==> config.mk <==
export PLATFORM = ihp-sg13g2
export DESIGN_NAME = word_queue
export DESIGN_NICKNAME = d
export VERILOG_FILES = /design/src/rtl/word_queue.sv
export SDC_FILE = /design/constraint.sdc
export NUM_CORES = 1
export LEC_CHECK = 0
export BUFFER_PORTS_ARGS = -buffer_cell sg13g2_buf_2
export CORE_MARGIN = 25
export CORE_UTILIZATION = 40
export DETAILED_ROUTE_END_ITERATION = 16
export HOLD_SLACK_MARGIN = 0.05
export PLACE_DENSITY = 0.6
export SLEW_MARGIN = 20
export SYNTH_ARGS = -nofsm -noshare
export SYNTH_HDL_FRONTEND = slang
export SYNTH_SLANG_ARGS = --single-unit
==> constraint.sdc <==
create_clock -name Clk -period 2.2 [get_ports Clk]
set_input_delay 0.11 -clock Clk [delete_from_list [all_inputs] [get_ports Clk]]
set_output_delay 0.11 -clock Clk [all_outputs]
set_load 0.05 [all_outputs]
==> src/rtl/word_queue.sv <==
// Circular-buffer FIFO with registered dequeue data and registered Full/Empty/Count.
// Optional sticky Overflow/Underflow outputs are enabled by defining WORD_QUEUE_ERROR_FLAGS_EN.
module word_queue #(
  parameter int WORD_RANGE = 8,
  parameter int WORD_COUNT = 64
) (
  input  logic                          Clk,
  input  logic                          RstN,
  input  logic                          Enable,
  input  logic                          Push,
  input  logic                          Pop,
  input  logic [WORD_RANGE-1:0]         Data_in,
  output logic [WORD_RANGE-1:0]         Data_out,
  output logic                          Valid_out,
  output logic                          Full,
  output logic                          Empty,
`ifdef WORD_QUEUE_ERROR_FLAGS_EN
  output logic [$clog2(WORD_COUNT):0]   Count,
  output logic                          Overflow,
  output logic                          Underflow
`else
  output logic [$clog2(WORD_COUNT):0]   Count
`endif
);

  localparam int PW = $clog2(WORD_COUNT);
  localparam int CW = PW + 1;
  localparam logic [CW-1:0] COUNT_MAX = CW'(WORD_COUNT);

  logic [WORD_RANGE-1:0] mem [WORD_COUNT];
  logic [PW-1:0]         head;
  logic [PW-1:0]         tail;
  logic                  pop_ok;
  logic                  push_ok;
  logic [CW-1:0]         count_next;

  // A full queue can still take a push when a pop frees the head slot on the same edge.
  always_comb begin
    pop_ok     = Enable & Pop & ~Empty;
    push_ok    = Enable & Push & (~Full | pop_ok);
    count_next = Count;
    if (push_ok && !pop_ok)
      count_next = Count + CW'(1);
    else if (pop_ok && !push_ok)
      count_next = Count - CW'(1);
  end

  // Storage is not reset; only the pointers define what is valid.
  always_ff @(posedge Clk) begin
    if (push_ok)
      mem[tail] <= Data_in;
  end

  always_ff @(posedge Clk) begin
    if (RstN) begin
      head      <= '0;
      tail      <= '0;
      Count     <= '0;
      Empty     <= 1'b1;
      Full      <= 1'b0;
      Valid_out <= 1'b0;
      Data_out  <= '0;
    end else begin
      Valid_out <= pop_ok;
      if (pop_ok) begin
        Data_out <= mem[head];
        head     <= head + PW'(1);
      end
      if (push_ok)
        tail <= tail + PW'(1);
      Count <= count_next;
      Empty <= (count_next == '0);
      Full  <= (count_next == COUNT_MAX);
    end
  end

`ifdef WORD_QUEUE_ERROR_FLAGS_EN
  // A simultaneous push into an empty queue is a legal handoff, not an underflow.
  always_ff @(posedge Clk) begin
    if (RstN) begin
      Overflow  <= 1'b0;
      Underflow <= 1'b0;
    end else begin
      if (Enable && Push && !push_ok)
        Overflow <= 1'b1;
      if (Enable && Pop && Empty && !Push)
        Underflow <= 1'b1;
    end
  end
`endif

endmodule

# Word-level counts from Yosys, hierarchy flattened
# Memory sizes are Yosys's and may differ from the RTL's. A register that Yosys moved wholly into a read port is not among the register bits.
# Index checks and enable logic that the tools add are counted.
[totals] reg_bits=22 mem_bits_rw=512 in_bits=13 memories=1
[op_classes] add_sub_neg=4 n_eq_ne=1 muxes=4 bitwise_logic=7 n_reduce_logical=5
[memory_table] name="mem" depth=64 word_bits=8 rd=1 rd_ports_with_merged_regs=1 write_ports=1 line="30" source="logic [WORD_RANGE-1:0] mem [WORD_COUNT];"
[op_table] operator="$mux W7" n=2
[op_table] operator="$add A6 B1 Y6 const B" n=2
[op_table] operator="$add A7 B1 Y7 const B" n=1
[op_table] operator="$eq A7 B7 Y1 const B" n=1
[op_table] operator="$logic_not A7 Y1" n=1
[op_table] operator="$sub A7 B1 Y7 const B" n=1
[op_table] operator="$and A1 B1 Y1" n=4
[op_table] operator="$logic_and A1 B1 Y1" n=2
[op_table] operator="$logic_not A1 Y1" n=2
[op_table] operator="$mux W1" n=2
[op_table] operator="$not A1 Y1" n=2
[op_table] operator="$or A1 B1 Y1" n=1

# Depth between registers and ports, before layout
# Gate-level depths: netlist (run 1).
[logic_depth] word_depth=9 depth_mapped=11 mapped_depth_nobuf=6

# Least setup slack after synthesis (run 1)
# Ideal clock, no wire load.
[synth_timing] path_kind="register to register" from="reg Empty" to="mem mem[16][0]" arrival_time_ns=1.287 required_time_ns=2.082 setup_slack_ns=0.795 stages_incl_launch_ff=11 n_path_buf=4 period_less_slack_ns=1.405 cell_sequence="dfrbpq_1 -> nand2b_1 -> a21oi_2 -> buf_8 -> nor2b_2 -> buf_8 -> and3_2 -> buf_8 -> nand2_2 -> buf_8 -> mux2_1"
[synth_between] elab_chain_len=6
[synth_rtl] element="from (decl)" line="16" source="output logic Empty,"
[synth_rtl] element="from (signal assigned)" line="72" source="Empty <= (count_next == '0);"
[synth_rtl] element="$not A1 Y1" line="39" source="pop_ok = Enable & Pop & ~Empty;"
[synth_rtl] element="$and A1 B1 Y1" line="39"
[synth_rtl] element="$or A1 B1 Y1" line="40" source="push_ok = Enable & Push & (~Full | pop_ok);"
[synth_rtl] element="$and A1 B1 Y1" line="40"
[synth_rtl] element="$mux W1" line="50" source="if (push_ok)"
[synth_rtl] element="$mux W1 (implied by the code)" line="51" source="mem[tail] <= Data_in;"
[synth_rtl] element="to (decl)" line="30"
# No other way between the ends.

==> metrics, run 1 <==
status complete, but fails checks; failing checks fanout limit; Synth area leader dfrbpq_1; Hold EP mem[23][7]; HP Class primary input to flop; Fillers 6405; die area between 0.15 and 0.2 sq mm; first-pass GRT wire length approximately 130000 um; Synth cell types 39; crit-path most repeated cell buf_2; H-tree Lvls 4; DR WL Metal4 1510 um; Metal3 WL 41700 um; grt ovf 0; PortBufs 30; Boundary Pins 31; CTS tree built; Starting DRT DRC Count between 600 and 700; Routed Antenna Nets 0; RSZ-0062 raised after global routing false; max-fanout violation count 1; Max Freq 0.516 GHz; crit-path cells buf_2, buf_2, buf_2, mux4_1, mux4_1, nor3_1, nor4_1; Reg2Reg Setup Slack around 0.26 ns; R2R Path End Data_out[0]; commonest cells in the netlist mux2_1 (566), dfrbpq_1 (542), mux4_1 (130); Slew @ Worst Pin 0.562 ns; CP peak stage delay about 0.36 ns; fin crit share 88.1%; Clock Sinks 542; Placer Congestion roughly 0.48; pin count of the biggest net entering global routing 17; CTS Buf Count 85; max-slew violations 0; gr usage total 7.50%; cell depth of the worst flop-to-flop path 7; P&R area growth vs syn 15.9%; setup clock skew after layout 0.0479 ns; Mapped Cells 1765; Crit path max-delay family buffers and inverters; Mapped Area approximately 0.048 sq mm; routed wire length 89500 um; final std cells w/o fill about 2400; per-cell routed wire length 36.7 um; core area approximately 0.12 sq mm; Worst Path Arrival around 2.1 ns; fraction of layout instances using a drive strength above 1 10.0%; #FFs+latches synth 542; initial antenna violation count 0; Critical Path Sink Type flop; worst endpoint required time 2.40 ns; Synth Flop Type dfrbpq_1; drt drc 0; setup bufs post-CTS 0; Tapcells 0; syn_area_per_cell 27.1 sq um; TritonRoute pass-1 iters 5; max_slew headroom between 70% and 80%; Critical-path top delay cell dfrbpq_1; clk slew on worst S/H paths 0.03 ns; DP HPWL 66100 um; hold path startpoint Data_in[7]; clock tree buffer depth 3; sequential area share after synthesis a little under three fifths; vias in the first global route 16417; Pleak 4330 nW; Starting Density 40.3%; min cycle time layout 1.94 ns; clk root buf buf_16; crit path kind flop to flop; Area contributors post-synth dfrbpq_1 (56%), mux2_1 (22%), mux4_1 (10%), buf_8 (3.0%), buf_4 (1.3%); FF-to-FF Start head[2]; # rows 91; Die Span Y 396 um; yosys warns 1; worst-path fanout max 8; Die X 396 um; Synth top area share 55.6%; via count about 15000; Setup crit start kind flop; most frequent cell after synthesis mux2_1; Final nets 2439; Hold Path Stages 2; worst ir drop on vdd 9.81 mV; Placed Cells incl. Taps 2329; setup tns final 0 ns; via/cell ratio 6.13; final setup fails 0; worst path bufs/invs 3; Metal2 Wirelength 46200 um; Inserted Diodes 0; Max Cap Viol 0; Worst-Skew Late Latency 0.36 ns; final hold vios 0; Top Metal Used Metal5; power density over the cells 435 mW/mm^2
cell families (layout without fill, tap and decap cells):
logic type	after synthesis	count (layout)	synth area share, %
AND/OR/NAND/NOR	235	235	4.64
other	1	542	0.0152
multiplexers	696	696	31.9
buffers and inverters	219	350	6.17
XOR/XNOR	17	17	0.517
flip-flops	542	542	55.6
AO/OA/AOI/OAI	55	55	1.20
per-stage QoR:
stage	hold slack [ns]	utilization [%]	instance area (sq um)	power (mW)	worst slack, ns
after floorplan	0.298	-	51700	14.5	0.795
after global placement	0.291	42.9	50800	14.7	0.249
after detailed placement	0.299	42.9	50800	14.7	0.233
after CTS	0.0570	46.6	55300	24.2	0.195
after global routing	0.0718	46.7	55400	24.7	0.0279
final	0.0931	46.7	55400	24.1	0.261
worst max path at each step:
stage | depth (start not counted) | slack (ns) | from | end
2_1_floorplan | 10 | 0.80 | Empty | mem[16][0]
3_3_place_gp | 7 | 0.25 | head[2] | Data_out[0]
3_5_place_dp | 7 | 0.23 | head[2] | Data_out[0]
4_1_cts | 7 | 0.19 | head[2] | Data_out[0]
5_1_grt | 7 | 0.03 | head[2] | Data_out[0]
6_report | 7 | 0.26 | head[2] | Data_out[0]
cell usage in the layout, fill, tap and decap left out, types with 4 or more instances in the layout:
cell type | netlist | final
tiehi | 1 | 542
dfrbpq_1 | 542 | 542
buf_16 | 0 | 97
xnor2_1 | 11 | 11
a21oi_1 | 10 | 10
nor4_1 | 8 | 8
nand2b_1 | 12 | 12
o21ai_1 | 23 | 23
nor2b_1 | 8 | 8
xor2_1 | 6 | 6
nand3_1 | 6 | 6
buf_1 | 72 | 159
nor3_1 | 17 | 17
dlygate4sd3_1 | 0 | 10
inv_2 | 3 | 4
nand2_1 | 39 | 39
nor2_1 | 47 | 47
a221oi_1 | 8 | 8
buf_2 | 32 | 57
nand2_2 | 21 | 21
mux4_1 | 130 | 130
nor3_2 | 4 | 4
inv_1 | 7 | 7
buf_4 | 43 | 4
a22oi_1 | 12 | 12
buf_8 | 61 | 11
and2_1 | 14 | 14
nor2_2 | 31 | 31
mux2_1 | 566 | 566
nor2b_2 | 7 | 7
nand3b_1 | 4 | 4
or2_1 | 5 | 5
cell type report:
type	count	area (sq um)	share of cell area (%)
sequential	542	26600	48.0
multi-input combinational	1003	18300	33.0
clock buffer	97	4400	7.95
tie	542	3930	7.10
timing repair buffer	241	2150	3.89
inverter	11	70.8	0.128
clock inverter	1	7.26	0.0131
what timing repair did:
action / in CTS / in global routing
hold buffers: 5 / 5
resized for setup: 0 / 0
endpoints found under the hold margin: 16 / 7
layer usage:
layer   track usage, %  vias up
Metal1               -     7713
Metal2            17.6     7040
Metal3            12.7      186
Metal4           0.196        2
Metal5               0        -
flip-flops by register name, summed over array words and instances (netlist names):
signal,flops
head,6
Data_out,8
Full,1
Empty,1
tail,6
Valid_out,1
Count,7
mem,512
where the power goes:
group          switching [mW]  internal [mW]
registers              0.0626           13.6
clock network            3.08           6.40
logic                   0.511          0.474
Power figures use the tool's default switching activity.
==> run 2: changes to the inputs <==
Settings changed: ABC_AREA set to 1, CORE_MARGIN 25 to unset.
==> run 2 against run 1 <==
Net effect: the flow still finishes with violations (fanout limit); first-iteration DRC count increased by 74%; fmax rose by 5.1%; final area up 3.8%; critical path depth increased by 5; worst hold slack better by 0.027 ns; sequential share of layout area is 1.7 points lower; sequential power hardly changed; synthesized area increased by 3.0%; cell count is 61% higher; die area fell by 4.9%; global-route usage increased by 2.0 points; largest cell class unchanged; highest routed layer unchanged.
==> metrics, run 2 <==
status complete, but fails checks; failing checks fanout limit; min cycle time layout 1.84 ns (-0.0950 ns); hold path startpoint Data_in[5]; final setup fails 0 (unchanged); clock tree buffer depth 3 (unchanged); Metal2 Wirelength 53000 um (+15%); Die X 386 um (-2.5%); DP HPWL 83600 um (+27%); initial antenna violation count 0 (unchanged); Synth area leader dfrbpq_1; Max Cap Viol 0 (unchanged); FF-to-FF Start head[0]; setup bufs post-CTS 0 (unchanged); max-slew violations 0 (unchanged); P&R area growth vs syn 16.8%; HP Class primary input to flop; Starting DRT DRC Count 1145 (+74%); Routed Antenna Nets 0 (unchanged); clk root buf buf_16; Critical Path Sink Type flop; CTS tree built; Mapped Cells 3138 (+78%); Starting Density 40.4% (+0.085 points); drt drc 0 (unchanged); global routing usage on Metal4 0.104% (-0.092 points); most frequent cells in the layout nand2_1 (797), dfrbpq_1 (542), tiehi (542); vias in the first global route 22598 (+38%); power density over the cells 423 mW/mm^2 (-2.7%); Metal2 usage 21.1% (+3.5 points); Tapcells 0 (unchanged); max_slew headroom 79.0% (+1.4 points); final hold vios 0 (unchanged); Synth cell types 29 (-26%); routed wire length 110000 um (+23%); worst endpoint required time 2.42 ns (+0.02 ns); Metal3 WL 53900 um (+29%); DR WL Metal4 2870 um (+90%); core area 0.122 sq mm (+2.8%); via count 22249 (+49%); GRT Max-Usage Layer Metal2; pin count of the biggest net entering global routing 17 (unchanged); Final nets 3925 (+61%); Worst Path Arrival 2.06 ns (-0.08 ns); Mapped Area 0.0492 sq mm (+3.0%); worst-path fanout max 8 (unchanged); Die Span Y 386 um (-2.5%); Biggest register mem; Pleak 4300 nW (-0.62%); most frequent cell after synthesis nand2_1; Inserted Diodes 0 (unchanged); crit path kind flop to flop; Synth top area share 54.0% (-1.6 points); Synth Flop Type dfrbpq_1; fraction of layout instances using a drive strength above 1 5.17% (-4.8 points); Boundary Pins 31 (unchanged); setup clock skew after layout 0.0412 ns (-0.00664 ns); Area contributors post-synth dfrbpq_1 (54%), nand2_1 (12%), o21ai_1 (9.8%), nand3_1 (6.0%), nand2b_1 (3.6%); Max Freq 0.542 GHz (+5.1%); setup tns final 0 ns (unchanged); cell depth of the worst flop-to-flop path 12 (+5); most common cell after layout, fill and taps aside nand2_1; max-fanout violation count 1 (unchanged); final std cells w/o fill 3923 (+61%); die area 0.149 sq mm (-4.9%); R2R Path End Data_out[4]; Hold Path Stages 3 (+1); commonest cells in the netlist nand2_1 (797), dfrbpq_1 (542), o21ai_1 (534); biggest regs mem: 512 flops, Data_out: 8 flops, Count: 7 flops; worst setup margin 0.356 ns (+0.0950 ns); gr usage total 9.54% (+2.0 points); Clock Sinks 542 (unchanged); sequential area share after synthesis 54.0% (-1.6 points); Slew @ Worst Pin 0.526 ns (-0.0355 ns); Setup crit start kind flop; syn_area_per_cell 15.7 sq um (-42%); fin crit share 83.8% (-4.3 points); max reg flops 512 (unchanged); Worst-Skew Late Latency 0.36 ns (about the same); Hold EP mem[40][5]; grt ovf 0 (unchanged); # rows 92 (+1.1%); RSZ-0062 raised after global routing false; per-cell routed wire length 28.0 um (-24%); worst slack at placement 0.355 ns (+0.123 ns); Metal3 Use GR 17.2% (+4.5 points); Placed Cells incl. Taps 3820 (+64%); CTS Buf Count 85 (unchanged); Placer Congestion 0.500 (+5.0%); TritonRoute pass-1 iters 5 (unchanged); #FFs+latches synth 542 (unchanged); H-tree Lvls 4 (unchanged); worst ir drop on vdd 13.6 mV (+39%); via/cell ratio 5.67 (-7.5%); PortBufs 30 (unchanged); clk slew on worst S/H paths 0.03 ns (about the same); first-pass GRT wire length 163000 um (+24%); Reg2Reg Setup Slack 0.36 ns (+0.09 ns); yosys warns 1 (unchanged)
## run 2: kinds of logic after synthesis
family | synth area share (%)
other cells | 0.0148
buf+inv | 8.72
xor+xnor | 0.0885
compound gates | 12.7
simple gates | 24.5
flops | 54.0
## run 2: worst max-delay path by stage
stage	cells after the start	slack, ns	end	start
3_5_place_dp	12	0.36	Data_out[4]	head[0]
2_1_floorplan	13	0.78	mem[31][0]	Empty
4_1_cts	12	0.34	Data_out[4]	head[0]
6_report	12	0.36	Data_out[4]	head[0]
3_3_place_gp	12	0.38	Data_out[4]	head[0]
5_1_grt	9	0.11	mem[24][6]	Empty
## run 2: worst max-delay path: stages (launching register included)
cell      delay [ns]
dfrbpq_1        0.23
buf_1           0.21
buf_2           0.19
buf_1           0.15
buf_1           0.19
a21oi_1         0.10
o21ai_1         0.07
nand3_1         0.15
nand2_1         0.08
nand3_1         0.14
nand3_1         0.07
nor2b_1         0.10
nor2b_1         0.04
## run 2: timing repair
| item | in CTS | in global routing |
|---|---|---|
| hold buffers | 1 | 4 |
| setup endpoints to repair | 0 | 0 |
| gates resized for setup | 0 | 0 |
| hold endpoints to repair | 5 | 8 |
## run 2: cell type report
cell class              count  area (sq um)
fillers                  7251         64400
tie cells                 542          3930
multi-input cells        2189         18300
flip-flops and latches    542         26600
clock buffers              97          4400
clock inverters             1          7.26
inverters                  91           513
repair buffers            461          3720
## run 2: where the power goes
part	internal (mW)	total [mW]	switching, mW
registers	13.6	13.7	0.0709
clock network	6.40	9.54	3.14
logic	0.328	1.13	0.804
total	20.3	24.3	4.02
## run 2: metrics by stage
| stage | area, sq um | power [mW] | utilization, % | hold WS (ns) |
|---|---|---|---|---|
| 6_report | 57500 | 24.3 | 47.2 | 0.120 |
| 5_1_grt | 57500 | 24.9 | 47.2 | 0.103 |
| 2_1_floorplan | 53100 | 14.5 | - | 0.265 |
| 3_3_place_gp | 53000 | 14.9 | 43.5 | 0.271 |
| 4_1_cts | 57400 | 24.4 | 47.1 | 0.0830 |
| 3_5_place_dp | 53000 | 14.9 | 43.5 | 0.276 |
## run 2: per-layer routing
metal | vias to the layer above | part of all wire (%)
Metal5 | - | 0.099
Metal4 | 8 | 2.6
Metal3 | 426 | 49
Metal2 | 10090 | 48
Metal1 | 11725 | -
==> run 3: changes to the inputs <==
Settings changed: ABC_AREA 1 to 0.
Clock period 2.2 ns to 1.7 ns, I/O delays scaled along.
==> run 3 against run 2 <==
Net effect: the run still ends with fanout limit unresolved; global-route usage fell by 1.4 points; die area fell by 2.7%; fmax rose by 14%; non-clock buffer count fell by 157; largest power group unchanged; via count fell by 33%; critical endpoint is now Data_out[6].
==> metrics, run 3 (synthesized netlist as in run 1, its figures left out) <==
global routing usage on Metal4 0.173% (+0.069 points); worst slack at placement -0.136 ns (-0.492 ns); worst-path fanout max 6 (-2); Die X 381 um (-1.3%); pin count of the biggest net entering global routing 17 (unchanged); final setup fails 0 (unchanged); hold_ws 0.0884 ns (-0.0313 ns); H-tree Lvls 4 (unchanged); via count 14993 (-33%); Reg power frac 56.5% (+0.4 points); max-slew violations 0 (unchanged); core area 0.119 sq mm (-2.6%); routed wire length 90400 um (-18%); Final nets 2502 (-36%); Critical Path Sink Type flop; Final Power 31.2 mW (+28%); Worst Path Arrival 1.83 ns (-0.23 ns); Inserted Diodes 0 (unchanged); GRT Max-Usage Layer Metal2; Placed Cells incl. Taps 2389 (-37%); Routed Antenna Nets 0 (unchanged); vias in the first global route 16776 (-26%); Int Pwr 26.5 mW (+30%); DR WL Metal4 1430 um (-50%); Die Span Y 381 um (-1.3%); die area 0.145 sq mm (-2.7%); per-cell routed wire length 36.2 um (+29%); Biggest register mem; setup clock skew after layout 0.0178 ns (-0.0234 ns); Metal2 usage 19.0% (-2.1 points); fraction of layout instances using a drive strength above 1 13.4% (+8.2 points); most common cell after layout, fill and taps aside mux2_1; worst ir drop on vdd 11.4 mV (-16%); Metal3 Use GR 13.8% (-3.5 points); max reg flops 512 (unchanged); worst endpoint required time 1.92 ns (-0.50 ns); TritonRoute pass-1 iters 5 (unchanged); Starting Density 40.2% (-0.14 points); CTS Buf Count 85 (unchanged); drt drc 0 (unchanged); Tapcells 0 (unchanged); worst setup margin 0.0860 ns (-0.270 ns); Setup crit start kind flop; area post-placement 0.0517 sq mm (-2.4%); Boundary Pins 31 (unchanged); Metal2 Wirelength 47100 um (-11%); # rows 91 (-1.1%); clk root buf buf_16; PortBufs 30 (unchanged); final std cells w/o fill 2500 (-36%); Clock Sinks 542 (unchanged); crit path kind flop to flop; Placer Congestion 0.443 (-11%); biggest regs mem: 512 flops, Data_out: 8 flops, Count: 7 flops; power density over the cells 554 mW/mm^2 (+31%); final hold vios 0 (unchanged); switching power 4.73 mW (+18%); Slew @ Worst Pin 0.489 ns (-0.0368 ns); power share of the clock group 39.3% (about the same); DP HPWL 65900 um (-21%); via/cell ratio 6.00 (+5.7%); Pleak 4290 nW (-0.16%); Comb pwr share 4.2% (-0.5 points); min cycle time layout 1.61 ns (-0.230 ns); Max Freq 0.620 GHz (+14%); first-pass GRT wire length 132000 um (-19%); fin area 0.0564 sq mm (-1.9%); status complete, but fails checks; gr usage total 8.12% (-1.4 points); Fillers 6375 (-12%); CTS tree built; grt ovf 0 (unchanged); switch share 15.1% (-1.4 points); Metal3 WL 41900 um (-22%); clock tree buffer depth 3 (unchanged); fin crit share 94.9% (+11 points); failing checks fanout limit; initial antenna violation count 0 (unchanged); max-fanout violation count 1 (unchanged); most frequent cells in the layout mux2_1 (566), dfrbpq_1 (542), tiehi (542); RSZ-0062 raised after global routing false; clk slew on worst S/H paths 0.03 ns (about the same); max_slew headroom 80.5% (+1.5 points); HP Class primary input to flop; Worst-Skew Late Latency 0.35 ns (about the same); P&R area growth vs syn 18.0%; area of the multi-input gates 0.0183 sq mm (-0.32%); Starting DRT DRC Count 798 (-30%); register area 0.0266 sq mm (unchanged); Max Cap Viol 0 (unchanged)
==> run 3: cell count changes in the layout (fill, tap and decap cells not counted), moves of 78 or more <==
cell and delta:
nand2_1 -758, mux2_1 +566, o21ai_1 -511, nand3_1 -317, buf_1 -231, nand2b_1 -181
mux4_1 +130, a21oi_1 -127, inv_1 -78
==> run 3: final timing paths <==
kind,cells past startpoint,to,startpoint,slack [ns]
hold reg to reg,1,mem[13][5],mem[13][5],0.31
setup / recovery,6,Data_out[6],head[3],0.09
setup reg to reg,6,Data_out[6],head[3],0.09
hold / removal,2,mem[23][1],Data_in[1],0.09
==> run 3: critical path, cell delays in order, from the launching register on <==
cell	delay (ns)
dfrbpq_1	0.25
buf_1	0.22
buf_1	0.26
nor2b_1	0.21
a221oi_1	0.32
a221oi_1	0.15
nor2_1	0.08
==> run 3: what timing repair did <==
action | CTS | global route
gates resized for setup | 3 | 7
endpoints found under the setup margin | 8 | 26
hold buffers | 10 | 0
setup buffers | 0 | 3
endpoints found under the hold margin | 22 | 0
pin swaps | 0 | 3
==> run 3: power by group through the flow <==
stage / Combinational [mW] / Clock (mW) / Sequential (mW)
floorplan: 0.960 / 0 / 17.8
global placement: 1.28 / 0 / 17.8
detailed placement: 1.29 / 0 / 17.8
CTS: 1.31 / 12.4 / 17.6
global route: 1.43 / 12.8 / 17.6
finish: 1.32 / 12.3 / 17.6
==> run 3: final cells by class <==
cell class                 instances  area share (%)
sequential                       542            47.1
timing repair buffer             304            5.54
clock buffer                      97            7.80
clock inverter                     1          0.0129
multi-input combinational       1003            32.4
tie                              542            6.98
inverter                          11           0.126
==> run 3: per-stage QoR <==
stage                     utilization (%)  setup TNS, ns
after floorplan                         -              0
after detailed placement             43.6         -0.647
after CTS                            47.4              0
after global routing                 47.5              0
after global placement               43.6              0
final                                47.5              0
==> run 3: per-layer routing <==
layer | part of all wire [%] | vias up
Metal5 | 0 | -
Metal4 | 1.6 | 0
Metal3 | 46 | 180
Metal2 | 52 | 6969
Metal1 | - | 7844
